File: src/rtl/rob_pkg.sv
// Shared types and helpers for the reorder/retirement buffer.
//   rob_entry_t : one buffer slot (mapping created by a dispatched instruction)
//   rob_state_e : retirement FSM states
//   ptr_inc/dec : circular pointer stepping with explicit wrap
// Build option: ROB_EXC_EN adds the per-entry fault bit used by the flush walk.
package rob_pkg;

  localparam int unsigned ROB_ARCH  = 32;
  localparam int unsigned ROB_PHYS  = 64;
  localparam int unsigned ROB_PW    = 6;
  localparam int unsigned ROB_AW    = 5;
  localparam int unsigned ROB_DEPTH = 16;
  localparam int unsigned ROB_TW    = 4;

  typedef struct packed {
    logic              valid;
    logic              done;
`ifdef ROB_EXC_EN
    logic              exc;
`endif
    logic              has_dst;
    logic [ROB_AW-1:0] ard;
    logic [ROB_PW-1:0] prd_new;
    logic [ROB_PW-1:0] prd_old;
  } rob_entry_t;

  typedef enum logic [0:0] {
    RUN   = 1'b0,
    FLUSH = 1'b1
  } rob_state_e;

  function automatic logic [ROB_TW-1:0] ptr_inc(input logic [ROB_TW-1:0] p);
    return (p == ROB_TW'(ROB_DEPTH - 1)) ? '0 : p + 1'b1;
  endfunction

  function automatic logic [ROB_TW-1:0] ptr_dec(input logic [ROB_TW-1:0] p);
    return (p == '0) ? ROB_TW'(ROB_DEPTH - 1) : p - 1'b1;
  endfunction

endpackage

File: src/rtl/rob_retire_if.sv
// Bundle of dispatch, completion, commit, free-list and rollback signals of rob_retire.
//   master : rename/dispatch + execution side (drives disp_* requests and cmpl_*)
//   slave  : the retirement buffer (drives ready/tag, commit_*, free_*, rb_*, flush_*, count)
interface rob_retire_if #(
  parameter int unsigned AW = rob_pkg::ROB_AW,
  parameter int unsigned PW = rob_pkg::ROB_PW,
  parameter int unsigned TW = rob_pkg::ROB_TW
) ();

  logic          disp_valid;
  logic          disp_ready;
  logic          disp_has_dst;
  logic [AW-1:0] disp_ard;
  logic [PW-1:0] disp_prd_new;
  logic [PW-1:0] disp_prd_old;
  logic [TW-1:0] disp_tag;

  logic          cmpl_valid;
  logic [TW-1:0] cmpl_tag;
  logic          cmpl_exc;

  logic          commit_valid;
  logic [AW-1:0] commit_ard;
  logic [PW-1:0] commit_prd;

  logic          free_en;
  logic [PW-1:0] prd_free;

  logic          rb_valid;
  logic [AW-1:0] rb_ard;
  logic [PW-1:0] rb_prd_old;

  logic          flush_start;
  logic          flush_done;
  logic [TW:0]   count;

  modport master (
    output disp_valid, disp_has_dst, disp_ard, disp_prd_new, disp_prd_old,
    output cmpl_valid, cmpl_tag, cmpl_exc,
    input  disp_ready, disp_tag, commit_valid, commit_ard, commit_prd,
    input  free_en, prd_free, rb_valid, rb_ard, rb_prd_old,
    input  flush_start, flush_done, count
  );

  modport slave (
    input  disp_valid, disp_has_dst, disp_ard, disp_prd_new, disp_prd_old,
    input  cmpl_valid, cmpl_tag, cmpl_exc,
    output disp_ready, disp_tag, commit_valid, commit_ard, commit_prd,
    output free_en, prd_free, rb_valid, rb_ard, rb_prd_old,
    output flush_start, flush_done, count
  );

endinterface

File: src/rtl/rob_retire.sv
// In-order retirement buffer between rename/dispatch and the physical free list.
// Commits the oldest completed entry (returns prd_old, updates the architectural map);
// on a faulting head it walks youngest->oldest, returning prd_new and emitting
// rollback mappings.
// Ports:
//   clk    : clock, rising edge
//   rst    : asynchronous reset, active low
//   rob_if : rob_retire_if.slave (dispatch, completion, commit, free, rollback, count)
// Build option: ROB_EXC_EN enables fault detection and the FLUSH walk; without it the
// FSM is RUN-only, cmpl_exc is ignored and rb_*/flush_* are held at 0.
module rob_retire
  import rob_pkg::*;
#(
  parameter int unsigned ARCH  = ROB_ARCH,
  parameter int unsigned PHYS  = ROB_PHYS,
  parameter int unsigned PW    = ROB_PW,
  parameter int unsigned AW    = ROB_AW,
  parameter int unsigned DEPTH = ROB_DEPTH,
  parameter int unsigned TW    = ROB_TW
) (
  input  logic        clk,
  input  logic        rst,
  rob_retire_if.slave rob_if
);

  // Entry fields are sized from the package; these only describe the configuration.
  localparam int unsigned unused_cfg = ARCH + PHYS + PW + AW;
  localparam logic [TW:0] FullCount  = (TW + 1)'(DEPTH);

  rob_entry_t    entries_q [DEPTH];
  rob_entry_t    entries_d [DEPTH];
  logic [TW-1:0] head_q, head_d;
  logic [TW-1:0] tail_q, tail_d;
  logic [TW:0]   count_q, count_d;

  rob_entry_t    head_e, last_e, new_e;
  logic [TW-1:0] last_idx;
  logic          in_run, in_flush, head_exc;
  logic          disp_ready, disp_fire, head_ready, commit, fault, walk, flush_done;

`ifdef ROB_EXC_EN
  rob_state_e state_q, state_d;

  assign in_run   = (state_q == RUN);
  assign in_flush = (state_q == FLUSH);
  assign head_exc = head_e.exc;
`else
  logic unused_cmpl_exc;

  assign in_run          = 1'b1;
  assign in_flush        = 1'b0;
  assign head_exc        = 1'b0;
  assign unused_cmpl_exc = rob_if.cmpl_exc;
`endif

  assign head_e   = entries_q[head_q];
  assign last_idx = ptr_dec(tail_q);
  assign last_e   = entries_q[last_idx];

  // Ready is forced low while reset is held, not just from the registered state.
  assign disp_ready = rst & in_run & (count_q != FullCount);
  assign disp_fire  = rob_if.disp_valid & disp_ready;
  assign head_ready = in_run & head_e.valid & head_e.done;
  assign commit     = head_ready & ~head_exc;
  assign fault      = head_ready & head_exc;
  assign walk       = in_flush & (count_q != '0);
  assign flush_done = in_flush & (count_q == '0);

  always_comb begin
    new_e         = '0;
    new_e.valid   = 1'b1;
    new_e.has_dst = rob_if.disp_has_dst;
    new_e.ard     = rob_if.disp_ard;
    new_e.prd_new = rob_if.disp_prd_new;
    new_e.prd_old = rob_if.disp_prd_old;
  end

  always_comb begin
    entries_d = entries_q;
    head_d    = head_q;
    tail_d    = tail_q;
    count_d   = count_q;
    if (in_run) begin
      if (rob_if.cmpl_valid && entries_q[rob_if.cmpl_tag].valid) begin
        entries_d[rob_if.cmpl_tag].done = 1'b1;
`ifdef ROB_EXC_EN
        entries_d[rob_if.cmpl_tag].exc  = rob_if.cmpl_exc;
`endif
      end
      if (commit) begin
        entries_d[head_q] = '0;
        head_d            = ptr_inc(head_q);
      end
      // Dispatch is refused when full, so tail never collides with the committing head.
      if (disp_fire) begin
        entries_d[tail_q] = new_e;
        tail_d            = ptr_inc(tail_q);
      end
      count_d = count_q + {TW'(0), disp_fire} - {TW'(0), commit};
    end else if (walk) begin
      entries_d[last_idx] = '0;
      tail_d              = last_idx;
      count_d             = count_q - 1'b1;
    end
  end

`ifdef ROB_EXC_EN
  always_comb begin
    state_d = state_q;
    case (state_q)
      RUN:     if (fault) state_d = FLUSH;
      FLUSH:   if (flush_done) state_d = RUN;
      default: state_d = RUN;
    endcase
  end

  always_ff @(posedge clk or negedge rst) begin
    if (!rst) begin
      state_q <= RUN;
    end else begin
      state_q <= state_d;
    end
  end
`endif

  always_ff @(posedge clk or negedge rst) begin
    if (!rst) begin
      head_q  <= '0;
      tail_q  <= '0;
      count_q <= '0;
      for (int i = 0; i < DEPTH; i++) entries_q[i] <= '0;
    end else begin
      head_q  <= head_d;
      tail_q  <= tail_d;
      count_q <= count_d;
      for (int i = 0; i < DEPTH; i++) entries_q[i] <= entries_d[i];
    end
  end

  always_comb begin
    rob_if.disp_ready   = disp_ready;
    rob_if.disp_tag     = tail_q;
    rob_if.count        = count_q;
    rob_if.commit_valid = commit;
    rob_if.commit_ard   = '0;
    rob_if.commit_prd   = '0;
    rob_if.free_en      = 1'b0;
    rob_if.prd_free     = '0;
    rob_if.rb_valid     = 1'b0;
    rob_if.rb_ard       = '0;
    rob_if.rb_prd_old   = '0;
    rob_if.flush_start  = fault;
    rob_if.flush_done   = flush_done;
    if (commit && head_e.has_dst) begin
      rob_if.commit_ard = head_e.ard;
      rob_if.commit_prd = head_e.prd_new;
      rob_if.free_en    = 1'b1;
      rob_if.prd_free   = head_e.prd_old;
    end
    if (walk && last_e.has_dst) begin
      rob_if.rb_valid   = 1'b1;
      rob_if.rb_ard     = last_e.ard;
      rob_if.rb_prd_old = last_e.prd_old;
      rob_if.free_en    = 1'b1;
      rob_if.prd_free   = last_e.prd_new;
    end
  end

endmodule

File: src/flat_wrapper.sv
// flat-port wrapper written by rule: the top's interface ports become plain ports
module rob_retire_flat import rob_pkg::*;
#(
  parameter int unsigned ARCH  = ROB_ARCH,
  parameter int unsigned PHYS  = ROB_PHYS,
  parameter int unsigned PW    = ROB_PW,
  parameter int unsigned AW    = ROB_AW,
  parameter int unsigned DEPTH = ROB_DEPTH,
  parameter int unsigned TW    = ROB_TW
)
  (clk, rst, rob_if_disp_valid, rob_if_disp_has_dst, rob_if_disp_ard, rob_if_disp_prd_new, rob_if_disp_prd_old, rob_if_cmpl_valid, rob_if_cmpl_tag, rob_if_cmpl_exc, rob_if_disp_ready, rob_if_disp_tag, rob_if_commit_valid, rob_if_commit_ard, rob_if_commit_prd, rob_if_free_en, rob_if_prd_free, rob_if_rb_valid, rob_if_rb_ard, rob_if_rb_prd_old, rob_if_flush_start, rob_if_flush_done, rob_if_count);
  rob_retire_if #(.AW(AW), .PW(PW), .TW(TW)) rob_if_i ();
  input  logic clk;
  input  logic rst;
  input wire logic [$bits(rob_if_i.disp_valid)-1:0] rob_if_disp_valid;
  input wire logic [$bits(rob_if_i.disp_has_dst)-1:0] rob_if_disp_has_dst;
  input wire logic [$bits(rob_if_i.disp_ard)-1:0] rob_if_disp_ard;
  input wire logic [$bits(rob_if_i.disp_prd_new)-1:0] rob_if_disp_prd_new;
  input wire logic [$bits(rob_if_i.disp_prd_old)-1:0] rob_if_disp_prd_old;
  input wire logic [$bits(rob_if_i.cmpl_valid)-1:0] rob_if_cmpl_valid;
  input wire logic [$bits(rob_if_i.cmpl_tag)-1:0] rob_if_cmpl_tag;
  input wire logic [$bits(rob_if_i.cmpl_exc)-1:0] rob_if_cmpl_exc;
  output wire logic [$bits(rob_if_i.disp_ready)-1:0] rob_if_disp_ready;
  output wire logic [$bits(rob_if_i.disp_tag)-1:0] rob_if_disp_tag;
  output wire logic [$bits(rob_if_i.commit_valid)-1:0] rob_if_commit_valid;
  output wire logic [$bits(rob_if_i.commit_ard)-1:0] rob_if_commit_ard;
  output wire logic [$bits(rob_if_i.commit_prd)-1:0] rob_if_commit_prd;
  output wire logic [$bits(rob_if_i.free_en)-1:0] rob_if_free_en;
  output wire logic [$bits(rob_if_i.prd_free)-1:0] rob_if_prd_free;
  output wire logic [$bits(rob_if_i.rb_valid)-1:0] rob_if_rb_valid;
  output wire logic [$bits(rob_if_i.rb_ard)-1:0] rob_if_rb_ard;
  output wire logic [$bits(rob_if_i.rb_prd_old)-1:0] rob_if_rb_prd_old;
  output wire logic [$bits(rob_if_i.flush_start)-1:0] rob_if_flush_start;
  output wire logic [$bits(rob_if_i.flush_done)-1:0] rob_if_flush_done;
  output wire logic [$bits(rob_if_i.count)-1:0] rob_if_count;
  assign rob_if_i.disp_valid = rob_if_disp_valid;
  assign rob_if_i.disp_has_dst = rob_if_disp_has_dst;
  assign rob_if_i.disp_ard = rob_if_disp_ard;
  assign rob_if_i.disp_prd_new = rob_if_disp_prd_new;
  assign rob_if_i.disp_prd_old = rob_if_disp_prd_old;
  assign rob_if_i.cmpl_valid = rob_if_cmpl_valid;
  assign rob_if_i.cmpl_tag = rob_if_cmpl_tag;
  assign rob_if_i.cmpl_exc = rob_if_cmpl_exc;
  assign rob_if_disp_ready = rob_if_i.disp_ready;
  assign rob_if_disp_tag = rob_if_i.disp_tag;
  assign rob_if_commit_valid = rob_if_i.commit_valid;
  assign rob_if_commit_ard = rob_if_i.commit_ard;
  assign rob_if_commit_prd = rob_if_i.commit_prd;
  assign rob_if_free_en = rob_if_i.free_en;
  assign rob_if_prd_free = rob_if_i.prd_free;
  assign rob_if_rb_valid = rob_if_i.rb_valid;
  assign rob_if_rb_ard = rob_if_i.rb_ard;
  assign rob_if_rb_prd_old = rob_if_i.rb_prd_old;
  assign rob_if_flush_start = rob_if_i.flush_start;
  assign rob_if_flush_done = rob_if_i.flush_done;
  assign rob_if_count = rob_if_i.count;
  rob_retire #(.ARCH(ARCH), .PHYS(PHYS), .PW(PW), .AW(AW), .DEPTH(DEPTH), .TW(TW)) u_core (.clk(clk), .rst(rst), .rob_if(rob_if_i));
endmodule
File: config.mk
export PLATFORM = asap7
export DESIGN_NAME = rob_retire_flat
export DESIGN_NICKNAME = d
export VERILOG_FILES = /design/src/rtl/rob_pkg.sv /design/src/rtl/rob_retire_if.sv /design/src/rtl/rob_retire.sv /design/src/flat_wrapper.sv
export SDC_FILE = /design/constraint.sdc
export NUM_CORES = 1
export LEC_CHECK = 0
export ABC_AREA = 1
export BUFFER_PORTS_ARGS = -buffer_cell BUFx2_ASAP7_75t_R
export CAP_MARGIN = 20
export CORE_ASPECT_RATIO = 1.75
export CORE_MARGIN = 1.5
export CORE_UTILIZATION = 29
export CORNER = TC
export CTS_CLUSTER_SIZE = 16
export DETAILED_ROUTE_END_ITERATION = 12
export GPL_ROUTABILITY_DRIVEN = 0
export SLEW_MARGIN = 20
export SYNTH_ARGS = -nofsm -noshare
export SYNTH_HDL_FRONTEND = slang
export SYNTH_SLANG_ARGS = --single-unit
export TNS_END_PERCENT = 5
File: constraint.sdc
# times in ps, capacitances in fF
create_clock -name clk -period 700 [get_ports clk]
set_input_delay 140 -clock clk [delete_from_list [all_inputs] [get_ports clk]]
set_output_delay 140 -clock clk [all_outputs]
set_load 2 [all_outputs]
=== Word-level counts from Yosys, hierarchy flattened ===
Cells that the tools add are included.

* Bits in registers: 333
* Bits in latches: 0
* Memory bits (writable): 0
* Memory bits (read-only): 0
* Input bits: 27
* Output and inout bits: 43
* Word-level logic and storage cells: 148
* Memories kept: 0

* Add/subtract/negate cells: 4
* Multiply operators: 0
* Div/mod/pow operators: 0
* Order comparisons: 6
* Equality and inequality tests: 3
* Shifts and indexed selects: 0
* Muxes and demuxes: 23
* Bitwise logic cells: 8
* Reductions and logical operators: 5

{| class="wikitable"
|+ Operator list
! kind !! count
|-
| two-way mux 320 bit || 3
|-
| bitwise mux 320 bit || 2
|-
| bitwise AND 320 bit || 1
|-
| NOT 320 bit || 1
|-
| demux 20 bit (select 4 bit) || 3
|-
| binary-select mux 20 bit (select 4 bit) || 2
|-
| two-way mux 20 bit || 6
|-
| two-way mux 19 bit || 1
|-
| >= comparator 5 bit (second input constant) || 3
|-
| < comparator 5 x 1 -> 1 bit (second input constant) || 3
|-
| NOT 4 -> 5 bit || 3
|-
| two-way mux 6 bit || 2
|-
| adder 4 x 1 -> 4 bit (second input constant) || 2
|-
| == test 4 bit (second input constant) || 2
|-
| two-way mux 4 bit || 2
|-
| adder 5 x 1 -> 5 bit || 1
|-
| logical AND 1 bit || 5
|-
| two-way mux 5 bit || 1
|-
| inequality test 5 bit (second input constant) || 1
|-
| subtractor 5 x 1 -> 5 bit || 1
|-
| bitwise AND 1 bit || 3
|-
| two-way mux 1 bit || 1
|}

=== Longest topological paths before layout ===
Gate-level depths: netlist of run 1.

* Depth in word-level cells: 11
* Mapped depth: 17
* Mapped depth without buffers: 15

=== Worst setup path after synthesis of run 1 ===
Ideal clock, no wire load.

* Path kind: reg2out
* From: register u_core.head_q[1]
* To: output rob_if_commit_ard[0]
* Arrival: 337.7 ps
* Required time: 560.0 ps
* Setup slack: 222.3 ps
* Stages on the path, launching flop included: 13
* Buffers on the path: 3
* Cells stage by stage: DFFASRHQNx1 BUFx6f INVx4 BUFx6f NOR2x1 INVx1 OA22x2 AO21x1 AND4x1 NOR2x2 INVx3 BUFx4f NOR2x1

* Word-level cells in the longest chain between the ends: 7

{| class="wikitable"
|+ RTL lines
! element !! line !! RTL
|-
| start: declaration || rob_retire.sv:32 || <nowiki>logic [TW-1:0] head_q, head_d;</nowiki>
|-
| start signal: assignment || rob_retire.sv:128 || <nowiki>head_q <= '0;</nowiki>
|-
| start signal: assignment || rob_retire.sv:133 || <nowiki>head_q <= head_d;</nowiki>
|-
| NOT 4 -> 5 bit (not written as such) * || rob_retire.sv:56 || <nowiki>assign head_e = entries_q[head_q];</nowiki>
|-
| binary-select mux 20 bit (select 4 bit) * || rob_retire.sv:56 ||
|-
| two-way mux 20 bit (not written as such) * (2 in series) || rob_retire.sv:56 ||
|-
| bitwise AND 1 bit || rob_retire.sv:63 || <nowiki>assign head_ready = in_run & head_e.valid & head_e.done;</nowiki>
|-
| logical AND 1 bit || rob_retire.sv:154 || <nowiki>if (commit && head_e.has_dst) begin</nowiki>
|-
| two-way mux 5 bit * || rob_retire.sv:154 ||
|-
| end: declaration || flat_wrapper.sv:26 || <nowiki>output wire logic [$bits(rob_if_i.commit_ard)-1:0] rob_if_commit_ard;</nowiki>
|}

Mark *: on every way between the ends. The rest lies on a longest branch, timed or not. The select of a mux whose other input is x is not followed.

=== Final worst setup path of run 1 ===
* From: register u_core.head_q[0]
* To: output rob_if_commit_prd[1]

* Word-level cells in the longest chain between the ends: 7

{| class="wikitable"
|+ RTL lines
! element !! line !! RTL
|-
| NOT 4 -> 5 bit (not written as such) * || rob_retire.sv:56 ||
|-
| binary-select mux 20 bit (select 4 bit) * || rob_retire.sv:56 ||
|-
| two-way mux 20 bit (not written as such) * (2 in series) || rob_retire.sv:56 ||
|-
| bitwise AND 1 bit || rob_retire.sv:63 ||
|-
| logical AND 1 bit || rob_retire.sv:154 ||
|-
| two-way mux 6 bit * || rob_retire.sv:154 ||
|-
| end: declaration || flat_wrapper.sv:27 || <nowiki>output wire logic [$bits(rob_if_i.commit_prd)-1:0] rob_if_commit_prd;</nowiki>
|}

Marks and branches as above.

==> results of run 1 <==
[path summary, 6_finish.rpt]
path | start | slack (ps) | endpoint
worst max-delay path | u_core.head_q[0] | 23 | rob_if_commit_prd[1]
worst min-delay path | rst | 46 | u_core.entries_q[154]
worst max register to register | u_core.head_q[0] | 173 | u_core.entries_q[43]
worst min register to register | u_core.entries_q[208] | 54 | u_core.entries_q[208]
max in group asynchronous | rst | 338 | u_core.entries_q[307]
min in group clk | u_core.entries_q[208] | 54 | u_core.entries_q[208]
[logic make-up after synthesis]
| group | after synthesis | share of synthesized area |
|---|---|---|
| AOI/OAI and AO/OA | 674 | 0.343 |
| DFF | 333 | 0.499 |
| buffers and inverters | 241 | 0.0769 |
| and+or+nand+nor | 201 | 0.0739 |
| xor gates and xnor gates | 9 | 0.00571 |
| other | 2 | 0.000346 |
| adders and majority gates | 1 | 0.000807 |
[timing repair]
| item | CTS | global route |
|---|---|---|
| hold buffers | 0 | 0 |
| endpoints found under the setup margin | 0 | 4 |
| setup buffers | 0 | 2 |
[cell usage after synthesis]
library cell	n	area [sq um]
AND2x2	14	1.22
AND3x1	5	0.437
AND4x1	19	1.94
AO21x1	148	12.9
AO22x1	8	1.05
AOI21x1	20	2.33
BUFx12f	14	3.67
BUFx2	113	8.24
BUFx3	13	1.14
BUFx4f	1	0.117
BUFx6f	17	2.48
DFFASRHQNx1	333	126
FAx1	1	0.204
INVx1	74	3.24
INVx2	6	0.350
INVx3	2	0.146
INVx4	1	0.0875
NAND2x1	71	6.21
NAND2x2	5	0.729
NAND3x1	2	0.321
NOR2x1	73	6.39
NOR2x2	7	1.02
OA21x2	13	1.33
OA22x2	144	21.0
OAI21x1	53	6.18
OAI22x1	288	42.0
OR2x2	5	0.437
TIEHIx1	1	0.0437
TIELOx1	1	0.0437
XNOR2x2	1	0.160
XOR2x2	8	1.28
[critical path, cell delays in order, from the launching register on]
cell and delay (ps):
DFFASRHQNx1 72, BUFx3 43, NOR2x1 32, INVx2 45, BUFx6f 46, OA22x2 42
AO21x1 22, AND4x1 38, NOR2x1 17, BUFx2 28
[flip-flops by register name (all words and copies together) (netlist names)]
| name | flops |
|---|---|
| u_core.entries_q | 320 |
| u_core.head_q | 4 |
| u_core.rob_if.count | 5 |
| u_core.rob_if.disp_tag | 4 |
[routing by layer]
layer	track usage	up-vias	wire [um]
M7	0	-	0
M6	0	0	0
M5	0.0195	0	224
M4	0.0167	120	736
M3	0.194	1339	4160
M2	0.163	10200	2280
M1	-	5604	-
[per-stage QoR]
stage / instance area (sq um) / std cells / power (W)
finish: 280 / 2077 / 0.00262
global placement: 270 / 2045 / 0.00216
detailed placement: 270 / 2045 / 0.00218
CTS: 278 / 2071 / 0.00261
global route: 280 / 2077 / 0.00269
floorplan: 268 / 1806 / 0.00201
[final cells by class]
type	instances	share of cell area
Clock buffer	26	0.0279
Inverter	83	0.0139
Tie cell	347	0.0543
Multi-Input combinational cell	885	0.383
Tap cell	288	0.0300
Timing Repair Buffer	115	0.0390
Sequential cell	333	0.452
[power by group]
group          total [W]  internal [W]  switching (W)
Clock           0.000433      0.000235       0.000198
Combinational    0.00112      0.000453       0.000666
Sequential       0.00107      0.000875       0.000190
==> run metrics, run 1 <==
clock net sink count=333; TNS Setup=0 ps; worst slack, placed=119 ps; core region area=867 sq um; CP endpoint kind=output pin; storage element area=126 sq um; Netlist cell types=31; Final Hold Fails=0; Synth Warn #=1; HP Class=input pin to async pin; fillers=3762; Total Wirelength=7400 um; Post-DRT Antenna Nets=0; IR drop worst, VDD=2.58 mV; share of layout cells above drive strength 1=0.196; fin nets=1817; Slew Viols, Final=0; most frequent cells in the layout=DFFASRHQNx1 (333), TIEHIx1 (333), OAI22x1 (288); vias per cell=8.30; Post-Syn Area=253 sq um; Worst-Margin Slew=246 ps; num ports=70; Achievable Freq=1480 MHz; period utilization=0.967; H-tree levels=1; Max-Cap Viols=0; pin count of the biggest net entering global routing=119; GRT overflow=0; Worst EP required=560 ps; Clock Skew=12.8 ps; cell count after synthesis=1461; post-CTS resize count=0; clock period minus worst slack=677 ps; clock root cell=BUFx8; die width=25.3 um; PD cells=9360 nW/um^2; Clock Latency Late Sink=98 ps; number of global-route vias before repair=15700; first-pass GRT wire length=10600 um; Crit Path Max Fanout=57; hold slack=45.5 ps; syn_area_per_cell=0.173 sq um; DRC Markers=0; Initial DRC Count=494; post-layout util=0.322; relative slew slack=0.231; Die ar.=1070 sq um; hpwl dp=4780 um; via count=17200; Setup-failing EPs final=0; Yosys reg bits=333; port bufs=54; Total GRT Usage=0.0819; Initial Util=0.292; drt first pass iters=5; CTS max path bufs=3; total CTS buffers=24; CTS clk-pin slew, worst paths=17 ps; critical path data arrival time=537 ps; leak pwr=176 nW; area of the multi-input gates=107 sq um; outcome=complete, no violations; setup ws final=23.1 ps; Worst R2R Path Depth=12; Core Rows=144; n_diodes=0; Die Y=42.1 um; Seq/Total Area, Yosys=0.499; Crit Path Category=flop to output pin; wire per inst=3.56 um; Syn-to-layout area delta=10.5%; startpoint types=flop; CTS tree=done; RSZ-0062 raised after global routing=no
Power figures use the tool's default switching activity.
==> run 2, diff against run 1 <==
- clock period: 700 -> 550 ps (I/O delays scaled with it)
==> run 2 against run 1 <==
Compared with the run above:
- utilization up 0.73 points
- total power up 31%
- count of clock-buffer cells in the layout unchanged
- worst hold slack worse by 35 ps
- via count up 0.81%
- clock power up 27%
- routed wire length down 1.1%
- register-to-register slack worse by 96 ps
- first-iteration DRC count down 14%
- non-clock buffer count up 32
- final area up 2.3%
- sequential power up 26%
- critical path type unchanged
==> run metrics, run 2 (synthesis results as in run 1) <==
CTS max path bufs=3 (unchanged); hold slack=10.8 ps (-34.7 ps); HP Class=input pin to async pin; hpwl dp=4750 um (-0.65%); port bufs=54 (unchanged); Clock Latency Late Sink=98 ps (about the same); Worst R2R Path Depth=15 (+3); Die Y=42.1 um (unchanged); Critical Path End=rob_if_commit_prd[2]; startpoint types=flop; drt first pass iters=6 (+1); outcome=complete, no violations; number of flip-flops in the largest register=320 (unchanged); critical path data arrival time=432 ps (-105 ps); Total GRT Usage=0.0805 (-0.00148); total CTS buffers=24 (unchanged); vias per cell=8.24 (-0.82%); RSZ-0062 raised after global routing=yes; M2 Use GR=0.164 (+0.000693); Total Wirelength=7320 um (-1.1%); share of layout cells above drive strength 1=0.217 (+0.0210); Clock Skew=12.7 ps (-0.118 ps); core region area=867 sq um (unchanged); DRC Markers=0 (unchanged); Biggest register=u_core.entries_q; setup ws final=7.82 ps (-15.3 ps); # hold bufs at CTS=0 (unchanged); Die ar.=1070 sq um (unchanged); via count=17400 (+0.81%); Achievable Freq=1840 MHz; Setup-failing EPs final=0 (unchanged); DP Area=272 sq um (+0.63%); M3 Use GR=0.189 (-0.00467); placed insts=2059 (+0.68%); n_diodes=0 (unchanged); GRT busiest layer=M3; PD cells=12000 nW/um^2 (+28%); Slew Viols, Final=0 (unchanged); Critical Path Source=u_core.head_q[0]; Max-Cap Viols=0 (unchanged); IR drop worst, VDD=3.67 mV (+42%); CP endpoint kind=output pin; pin count of the biggest net entering global routing=116 (-2.5%); die width=25.3 um (unchanged); Worst EP required=440 ps (-120 ps); M4 usage=0.0135 (-0.00318); design area=286 sq um (+2.3%); R2R Setup Slk=77 ps (-96 ps); most frequent cells in the layout=DFFASRHQNx1 (333), TIEHIx1 (333), OAI22x1 (288); Initial DRC Count=426 (-14%); clock period minus worst slack=542 ps; Crit Path Category=flop to output pin; leak pwr=188 nW (+7.1%); worst slack, placed=48.5 ps (-70.4 ps); Core Rows=144 (unchanged); CTS tree=done; clock net sink count=333 (unchanged); H-tree levels=1 (unchanged); Reg-to-Reg Start=u_core.head_q[0]; period utilization=0.986; Post-DRT Antenna Nets=0 (unchanged); relative slew slack=0.306 (+0.0743); Final Hold Fails=0 (unchanged); fillers=3702 (-1.6%); Syn-to-layout area delta=13.0%; Worst-Margin Slew=222 ps (-23.8 ps); fin nets=1851 (+1.9%); Crit Path Max Fanout=8 (-86%); CTS clk-pin slew, worst paths=15 ps (-2 ps); GRT overflow=0 (unchanged); TNS Setup=0 ps (unchanged); clock root cell=BUFx8; num ports=70 (unchanged); Initial Util=0.292 (unchanged); reg2reg end=u_core.entries_q[61]; number of global-route vias before repair=15600 (-0.80%); fin cells=2111 (+1.6%); wire per inst=3.47 um (-2.7%); first-pass GRT wire length=10400 um (-1.2%)
-- run 2: cell count changes in the layout (fill, tap and decap cells not counted), moves of 5 or more --
| cell | change |
|---|---|
| NOR2x2 | +8 |
| BUFx3 | +10 |
| NOR2x1 | -8 |
| BUFx6f | +25 |
| INVx2 | -5 |
| BUFx2 | -10 |
-- run 2: where the power goes --
| group | switching (W) | internal (W) | total (W) |
|---|---|---|---|
| Clock | 0.000252 | 0.000299 | 0.000551 |
| Sequential | 0.000241 | 0.00111 | 0.00135 |
| Combinational | 0.000876 | 0.000647 | 0.00152 |
| Total | 0.00137 | 0.00206 | 0.00343 |
-- run 2: through the flow --
| step | power, W | util |
|---|---|---|
| after floorplan | 0.00256 | - |
| after global placement | 0.00276 | 0.313 |
| after detailed placement | 0.00278 | 0.313 |
| after CTS | 0.00341 | 0.327 |
| after global routing | 0.00353 | 0.330 |
| final | 0.00343 | 0.330 |
-- run 2: repair_timing --
item,CTS,global route
setup buffers,14,4
resized for setup,69,21
setup endpoints to repair,17,17
gates cloned,4,0
pin swaps,9,7
-- run 2: layer usage --
metal  share of wire  routed length [um]
M3              0.56                4120
M5             0.029                 213
M7            0.0011                   8
M6                 0                   0
M2              0.32                2330
M4             0.088                 644
-- run 2: final cells by class --
cell class / count / area (sq um) / area share
clock buffers: 26 / 7.79 / 0.0272
inverters: 83 / 4.08 / 0.0143
multi-input cells: 885 / 108 / 0.377
flip-flops and latches: 333 / 126 / 0.442
well taps: 288 / 8.40 / 0.0294
tie cells: 347 / 15.2 / 0.0531
repair buffers: 147 / 16.2 / 0.0566
repair inverters: 2 / 0.175 / 0.000612
-- run 2: how the worst min path moves through the flow --
stage,startpoint,to
final,rst,u_core.entries_q[74]
after floorplan,u_core.entries_q[120],u_core.entries_q[120]
after global routing,rst,u_core.entries_q[74]
after CTS,rst,u_core.entries_q[74]
after global placement,u_core.entries_q[208],u_core.entries_q[208]
after detailed placement,u_core.entries_q[262],u_core.entries_q[262]
-- run 2: worst max-delay path, cell delays in order (launching register included) --
cell and delay (ps):
DFFASRHQNx1 60, BUFx6f 29, BUFx6f 22, AND2x4 21, INVx5 11, OA22x2 22, AO21x1 20, AND4x1 40
NOR2x2 33, INVx4 29, NOR2x1 15, BUFx2 24
